==> config.mk <==
export PLATFORM = ihp-sg13g2
export DESIGN_NAME = demux1_2_buf
export DESIGN_NICKNAME = d
export VERILOG_FILES = /design/src/rtl/demux1_2_buf.sv
export SDC_FILE = /design/constraint.sdc
export NUM_CORES = 1
export LEC_CHECK = 0
export ABC_AREA = 1
export BUFFER_PORTS_ARGS = -buffer_cell sg13g2_buf_4
export CORE_MARGIN = 30
export CORE_UTILIZATION = 51
export CTS_BUF_LIST = sg13g2_buf_16
export DETAILED_ROUTE_END_ITERATION = 10
export PLACE_DENSITY_LB_ADDON = 0.2
export SYNTH_ARGS = -nofsm -noshare
export SYNTH_HDL_FRONTEND = slang
export SYNTH_SLANG_ARGS = --single-unit
export TNS_END_PERCENT = 100
==> constraint.sdc <==
create_clock -name clk -period 1.1 [get_ports clk]
set_input_delay 0.22 -clock clk [delete_from_list [all_inputs] [get_ports clk]]
set_output_delay 0.22 -clock clk [all_outputs]
set_load 0.01 [all_outputs]
==> src/rtl/demux1_2_buf.sv <==
// demux1_2_buf: steers one WIDTH-bit source stream into one of two
// independently buffered output channels. Each channel owns a small FIFO
// with a valid/ready handshake, so a stalled consumer on one channel never
// blocks words already accepted for the other.
module demux1_2_buf #(
   parameter int WIDTH = 16,
   parameter int DEPTH = 2
) (
   input  logic                       clk,
   input  logic                       rst,
   input  logic [WIDTH-1:0]           data_in,
   input  logic                       sel,
   input  logic                       in_valid,
   output logic                       in_ready,
   output logic [WIDTH-1:0]           data_out1,
   output logic [WIDTH-1:0]           data_out0,
   output logic                       valid1,
   output logic                       valid0,
   input  logic                       ready1,
   input  logic                       ready0,
   output logic [$clog2(DEPTH):0]     count1,
   output logic [$clog2(DEPTH):0]     count0,
   output logic [7:0]                 routed1,
   output logic [7:0]                 routed0
);

   localparam int PTR_W = $clog2(DEPTH);
   localparam int CNT_W = PTR_W + 1;

   localparam logic [CNT_W-1:0] CNT_FULL = CNT_W'(DEPTH);
   localparam logic [CNT_W-1:0] CNT_ONE  = CNT_W'(1);
   localparam logic [PTR_W-1:0] PTR_ONE  = PTR_W'(1);

   // Index 1 is channel 1, index 0 is channel 0 throughout.
   logic [WIDTH-1:0] mem    [2][DEPTH];
   logic [PTR_W-1:0] wr_ptr [2];
   logic [PTR_W-1:0] rd_ptr [2];
   logic [CNT_W-1:0] cnt    [2];
   logic [7:0]       routed [2];

   logic [1:0] vld;
   logic [1:0] push;
   logic [1:0] pop;

   // Handshake decode; in_ready looks only at sel and registered occupancy,
   // so a full channel stays closed even if it pops in the same cycle.
   assign vld[1]   = (cnt[1] != '0);
   assign vld[0]   = (cnt[0] != '0);
   assign in_ready = sel ? (cnt[1] != CNT_FULL) : (cnt[0] != CNT_FULL);
   assign push[1]  = in_valid & in_ready & sel;
   assign push[0]  = in_valid & in_ready & ~sel;
   assign pop[1]   = vld[1] & ready1;
   assign pop[0]   = vld[0] & ready0;

   // Per-channel FIFO state: storage, pointers, occupancy and push counters.
   always_ff @(posedge clk) begin
      if (rst) begin
         for (int k = 0; k < 2; k++) begin
            for (int i = 0; i < DEPTH; i++) begin
               mem[k][i] <= '0;
            end
            wr_ptr[k] <= '0;
            rd_ptr[k] <= '0;
            cnt[k]    <= '0;
            routed[k] <= '0;
         end
      end else begin
         for (int k = 0; k < 2; k++) begin
            if (push[k]) begin
               mem[k][wr_ptr[k]] <= data_in;
               wr_ptr[k]         <= wr_ptr[k] + PTR_ONE;
               routed[k]         <= routed[k] + 8'd1;
            end
            if (pop[k]) begin
               rd_ptr[k] <= rd_ptr[k] + PTR_ONE;
            end
            case ({push[k], pop[k]})
               2'b10:   cnt[k] <= cnt[k] + CNT_ONE;
               2'b01:   cnt[k] <= cnt[k] - CNT_ONE;
               default: cnt[k] <= cnt[k];
            endcase
         end
      end
   end

   // Head words are forced to zero while a channel is empty.
   assign data_out1 = vld[1] ? mem[1][rd_ptr[1]] : '0;
   assign data_out0 = vld[0] ? mem[0][rd_ptr[0]] : '0;
   assign valid1    = vld[1];
   assign valid0    = vld[0];
   assign count1    = cnt[1];
   assign count0    = cnt[0];
   assign routed1   = routed[1];
   assign routed0   = routed[0];

endmodule

==> results.ini, run 1 <==
[run_status]
status = finished with violations
failing_checks = max-fanout violations, negative setup slack

[drt]
antenna_violating_nets_post_route = 0
wire_per_inst_um = 28.4
drt_first_pass_iters = 5
viasPerCell = 6.05
drc_violation_count_after_routing = 0
routed_wirelength_mm = 21.8
vias = 4656
drt_first_iter_violations = 368

[grt]
grt-busiest-layer = Metal2
gr-usage-metal4_pct = 0.277
globalRouteTotalUtil_pct = 7.54
grt_first_pass_wirelength_mm = 28.6
initial_antenna_violation_count = 0
use_metal2_pct = 20.0
gr-usage-metal3_pct = 11.0
grt-ovfl-total = 0
grt_max_degree = 17
grt_pass1_vias = 4241

[die]
dieArea_um2 = 33600
tapCellCount = 0
initial_cell_density_of_the_core_pct = 52.3
die-height_um = 183
number_of_rows_in_the_core_area = 32
ios = 77
core_um2 = 14900
floorplan.die.width_um = 183

[sta]
setup_repair_after_global_routing_missed_its_margin = yes
slew_viol_final = 0
finalCriticalPeriod_ps = 1280
min_period_over_period_pct = 117
relSlewSlack_pct = 88.9
fanout_violations = 1
skew_ps = 9.59
minimum_setup_slack_in_the_final_design_ps = -184
achievable-frequency_ghz = 0.779
slew_at_the_pin_closest_to_its_max_slew_limit_ps = 277
hold_viol = 0
setup_viol = 118
timing.setup.tns_ps = -12140

[place]
hpwl_mm = 13.9
numPortBuffers = 76
globalplace.congestion = 0.521
placed_cells_incl_taps = 711

[power_and_ir_drop]
power_per_cell_area_nw_per_um2 = 829
maximum_ir_drop_on_the_vdd_rail_uv = 14500
leakagePower_nw = 302

[yosys]
synth_area_um2 = 7770
ys.warnings.count = 1
postSynthRegisterBits = 88
post_synth.cell_area_avg_um2 = 15.8
post_synth_inst_count = 492
seq_total_area_yosys_pct = 55.5
synth_cell_types = 27

[worst_setup_path]
critPathRequiredTime_ps = 1180
reg2regPathDepth = 10
critical_path_class = reg -> reg
critical_path.max_fanout = 6
worstSetupStartpointType = flip-flop
capturing_element_type_of_the_critical_path = flip-flop
timing.critical_path.arrival_ps = 1360

[cells_and_area]
drive_above_1_share_pct = 32.5
area_growth_syn_to_layout_pct = 58.2
n_antenna_cell = 0
final_core_util_pct = 82.7
fin_cells = 769
layout.nets = 785

[clock_network]
htree_levels = 4
clk_transition_reported_paths_ps = 30
cts_made_buffers = 17
cts_tree = built
insertion_delay_ps = 220
clk_root_buffer_cell = buf_16
cts.sinks = 88
cts.path.max_buffers = 2

[hold_path]
min-delay-path-class = in -> reg
min_path_cells = 2

[flow_run]
drv_cap = 0

[timing repair]
| item | CTS | global route |
|---|---|---|
| hold buffers | 0 | 0 |
| setup buffers | 10 | 27 |
| endpoints found under the setup margin | 36 | 121 |
| pin swaps | 17 | 32 |
| resized for setup | 65 | 102 |
[per-layer routing]
| layer | vias to the layer above | wire (um) | part of all wire [%] |
|---|---|---|---|
| Metal1 | 2176 | - | - |
| Metal4 | 2 | 1690 | 7.7 |
| Metal3 | 276 | 8580 | 39 |
| Metal5 | - | 20 | 0.092 |
| Metal2 | 2202 | 11500 | 53 |
[cell usage after synthesis, drive strengths merged]
master / count / area (um^2)
dfrbpq: 88 / 4310
o21ai: 85 / 771
inv: 70 / 399
nand2: 59 / 435
nor2: 35 / 272
buf: 29 / 254
nand3: 28 / 254
a21oi: 27 / 245
nor3: 19 / 172
a21o: 16 / 203
a221oi: 16 / 232
nand2b: 5 / 45.4
nor2b: 4 / 39.9
xnor2: 4 / 58.1
nand3b: 2 / 25.4
nand4: 2 / 21.8
and2: 1 / 9.07
and3: 1 / 12.7
tiehi: 1 / 7.26
[flip-flops by register name (all words and copies together) (netlist names)]
register,count
wr_ptr,2
rd_ptr,2
cnt,4
routed,16
mem,64
[critical path: stages, from the launching register on]
cell and delay, ps:
dfrbpq_2 210, buf_8 90, inv_8 20, nand2_2 40, nand3_1 150, buf_2 130
buf_8 80, buf_1 70, o21ai_1 160, nand3_1 120, o21ai_1 80
[layout by cell type (no fill, tap or decap), drive strengths merged, types with 2 or more instances in the layout]
cell type / n
buf: 211
tiehi: 88
dfrbpq: 88
o21ai: 85
inv: 78
nand2: 59
nor2: 35
nand3: 28
a21oi: 27
nor3: 19
a221oi: 16
a21o: 16
nand2b: 5
xnor2: 4
nor2b: 4
nand4: 2
nand3b: 2
[worst paths after layout]
kind | start | endpoint | slack, ps
setup / recovery | cnt[1][0] | cnt[1][0] | -180
setup reg to reg | cnt[1][0] | cnt[1][0] | -180
hold reg to reg | mem[1][24] | mem[1][24] | 290
hold / removal | rst | routed[0][15] | 170
[cell families (layout without fill, tap and decap cells)]
| logic type | Yosys count | after routing | share of synthesized area (%) |
|---|---|---|---|
| AOI/OAI and AO/OA | 144 | 144 | 18.7 |
| xor gates and xnor gates | 4 | 4 | 0.747 |
| buffers and inverters | 99 | 289 | 8.41 |
| DFF | 88 | 88 | 55.5 |
| other | 1 | 88 | 0.0934 |
| and+or+nand+nor | 156 | 156 | 16.6 |
[power breakdown]
part | switching [mW] | internal, mW
Sequential | 0.107 | 4.63
Clock | 1.05 | 2.25
Combinational | 1.01 | 1.15
[final cells by class]
| class | instances | area (um^2) |
|---|---|---|
| Clock inverter | 8 | 43.5 |
| Sequential cell | 88 | 4320 |
| Clock buffer | 17 | 771 |
| Inverter | 70 | 439 |
| Fill cell | 446 | 2570 |
| Timing Repair Buffer | 194 | 2990 |
| Tie cell | 88 | 639 |
| Multi-Input combinational cell | 304 | 3090 |
[metrics by stage]
| step | worst slack [ps] | power, mW | hold WS [ps] | area (um^2) |
|---|---|---|---|---|
| final | -184 | 10.2 | 167 | 12300 |
| after global routing | -251 | 10.5 | 138 | 12300 |
| after CTS | -91.5 | 9.83 | 145 | 11500 |
| after detailed placement | -48.2 | 6.18 | 284 | 10100 |
| after global placement | -42.7 | 6.13 | 278 | 10100 |
| after floorplan | -8.31 | 5.39 | 269 | 8400 |
(Power assumes the default switching activity.)
==> run 2, diff against run 1 <==
- SKIP_CTS_REPAIR_TIMING: default -> 1
==> run 2 against run 1 <==
  * Highest routed layer unchanged
  * Global-route usage shrank 0.47 points
  * Clock skew down 2.9 ps
  * Critical path depth shrank 3
  * Routed wire length fell by 11%
  * Critical path type is now reg -> out
  * Combinational power shrank 8%
  * Via count is 8.0% lower
  * The flow still finishes with violations (max-fanout violations, negative setup slack)
  * Worst hold slack improved by 1.1 ps
==> results.ini, run 2 (synthesis gave the netlist of run 1 again) <==
[run_status]
status = finished with violations
failing_checks = max-fanout violations, negative setup slack

[clock_network]
insertion_delay_ps = 220  ; about the same
cts_tree = built
clk_root_buffer_cell = buf_16
cts.sinks = 88  ; unchanged
cts.path.max_buffers = 2  ; unchanged
cts_made_buffers = 17  ; unchanged
htree_levels = 4  ; unchanged
clk_transition_reported_paths_ps = 20  ; about the same

[sta]
relSlewSlack_pct = 93.1  ; +4.1 points
slew_at_the_pin_closest_to_its_max_slew_limit_ps = 173  ; -104 ps
setup_repair_after_global_routing_missed_its_margin = yes
skew_ps = 6.66  ; -2.94 ps
fanout_violations = 1  ; unchanged
achievable-frequency_ghz = 0.822  ; +5.6%
finalCriticalPeriod_ps = 1220  ; -67.8 ps
minimum_setup_slack_in_the_final_design_ps = -116  ; +67.8 ps
hold_viol = 0  ; unchanged
slew_viol_final = 0  ; unchanged
timing.hold.ws_ps = 168  ; +1.13 ps
min_period_over_period_pct = 111  ; -6.2 points
timing.setup.tns_ps = -2600  ; +9530 ps
setup_viol = 75  ; -36%

[drt]
wire_per_inst_um = 25.5  ; -10%
top_layer_used = Metal5
drt_first_pass_iters = 4  ; -1
detail_route.wirelength.metal2_mm = 10.5  ; -9.1%
drc_violation_count_after_routing = 0  ; unchanged
dr_wl_metal3_mm = 7.92  ; -7.7%
viasPerCell = 5.61  ; -7.4%
metal4RoutedLength_mm = 1.01  ; -40%
routed_wirelength_mm = 19.4  ; -11%
antenna_violating_nets_post_route = 0  ; unchanged
vias = 4284  ; -8.0%
drt_first_iter_violations = 269  ; -27%

[cells_and_area]
layout.cells.most_common = tiehi
final_core_util_pct = 80.7  ; -2.1 points
regMostFlops = mem
largest_register_ff_count = 64  ; unchanged
top_flop_regs = mem: 64 flops, routed: 16 flops, cnt: 4 flops
layout.nets = 780  ; -0.64%
n_antenna_cell = 0  ; unchanged
area_growth_syn_to_layout_pct = 54.3
drive_above_1_share_pct = 28.3  ; -4.2 points
fin_cells = 764  ; -0.65%
post-route-cell-area_um2 = 12000  ; -2.5%
most-common-layout-cells = 88 x tiehi, 85 x o21ai_1, 81 x dfrbpq_1
fillerInstances = 512  ; +15%

[place]
globalplace.congestion = 0.521  ; unchanged
hpwl_mm = 13.9  ; unchanged
placed_cells_incl_taps = 711  ; unchanged
dp_worst_setup_slack_ps = -48.2  ; unchanged
detailed_place.area_um2 = 10100  ; unchanged
numPortBuffers = 76  ; unchanged

[grt]
initial_antenna_violation_count = 0  ; unchanged
grt_max_degree = 17  ; unchanged
grt-ovfl-total = 0  ; unchanged
grt_pass1_vias = 4091  ; -3.5%
grt_first_pass_wirelength_mm = 26.9  ; -6.1%
globalRouteTotalUtil_pct = 7.07  ; -0.47 points

[die]
initial_cell_density_of_the_core_pct = 52.3  ; unchanged
die-height_um = 183  ; unchanged
number_of_rows_in_the_core_area = 32  ; unchanged
ios = 77  ; unchanged
tapCellCount = 0  ; unchanged
dieArea_um2 = 33600  ; unchanged
floorplan.die.width_um = 183  ; unchanged
core_um2 = 14900  ; unchanged

[worst_setup_path]
worstSetupStartpointType = flip-flop
reg2regPathDepth = 9  ; -1
critical_path.max_fanout = 5  ; -1
timing.critical_path.arrival_ps = 1000  ; -360 ps
capturing_element_type_of_the_critical_path = output pin
critical_path_class = reg -> out
critPathRequiredTime_ps = 880  ; -300 ps

[power_and_ir_drop]
clockPowerShare_pct = 32.6  ; +0.2 points
comb_pwr_share_pct = 19.9  ; -1.3 points
sequential_share_of_power_pct = 47.4  ; +0.9 points
power_per_cell_area_nw_per_um2 = 833  ; +0.52%
power.switching_mw = 2.06  ; -4.8%
intPower_mw = 7.93  ; -1.2%
power_switching_share_pct = 20.6  ; -0.62 points
total_power_mw = 9.99  ; -2.0%
maximum_ir_drop_on_the_vdd_rail_uv = 15900  ; +9.5%
leakagePower_nw = 307  ; +1.3%

[hold_path]
min_path_cells = 2  ; unchanged
min-delay-path-class = in -> reg

[flow_run]
drv_cap = 0  ; unchanged

[run 2: final cells by class]
cell class,count,area [um^2],area share (%)
Clock buffer,17,771,6.43
Multi-Input combinational cell,304,2990,25.0
Sequential cell,88,4320,36.1
Inverter,70,434,3.62
Timing Repair Buffer,189,2780,23.2
Tie cell,88,639,5.33
Clock inverter,8,43.5,0.363
[run 2: final timing paths]
check	slack, ps	to	from
worst max-delay path	-120	data_out1[0]	cnt[1][1]
worst min register to register	290	mem[1][24]	mem[1][24]
worst min-delay path	170	routed[0][15]	rst
worst max register to register	-50	cnt[1][0]	cnt[1][0]
[run 2: worst max-delay path: stages (launching register included)]
cell and delay (ps):
dfrbpq_2 200, buf_2 90, nor2_2 40, inv_4 60, buf_8 90, o21ai_1 70
a21oi_1 100, buf_4 120
[run 2: per-layer routing]
layer   vias to the layer above  GRT usage, %
Metal5                        -             0
Metal4                        2         0.158
Metal1                     2168             -
Metal3                      156          10.6
Metal2                     1958          18.4
[run 2: power groups by stage]
stage	logic (mW)	registers, mW	clock network (mW)
6_report	1.99	4.74	3.26
5_1_grt	2.13	4.75	3.39
4_1_cts	1.44	4.72	3.29
3_5_place_dp	1.43	4.75	0
3_3_place_gp	1.39	4.74	0
2_1_floorplan	0.628	4.76	0
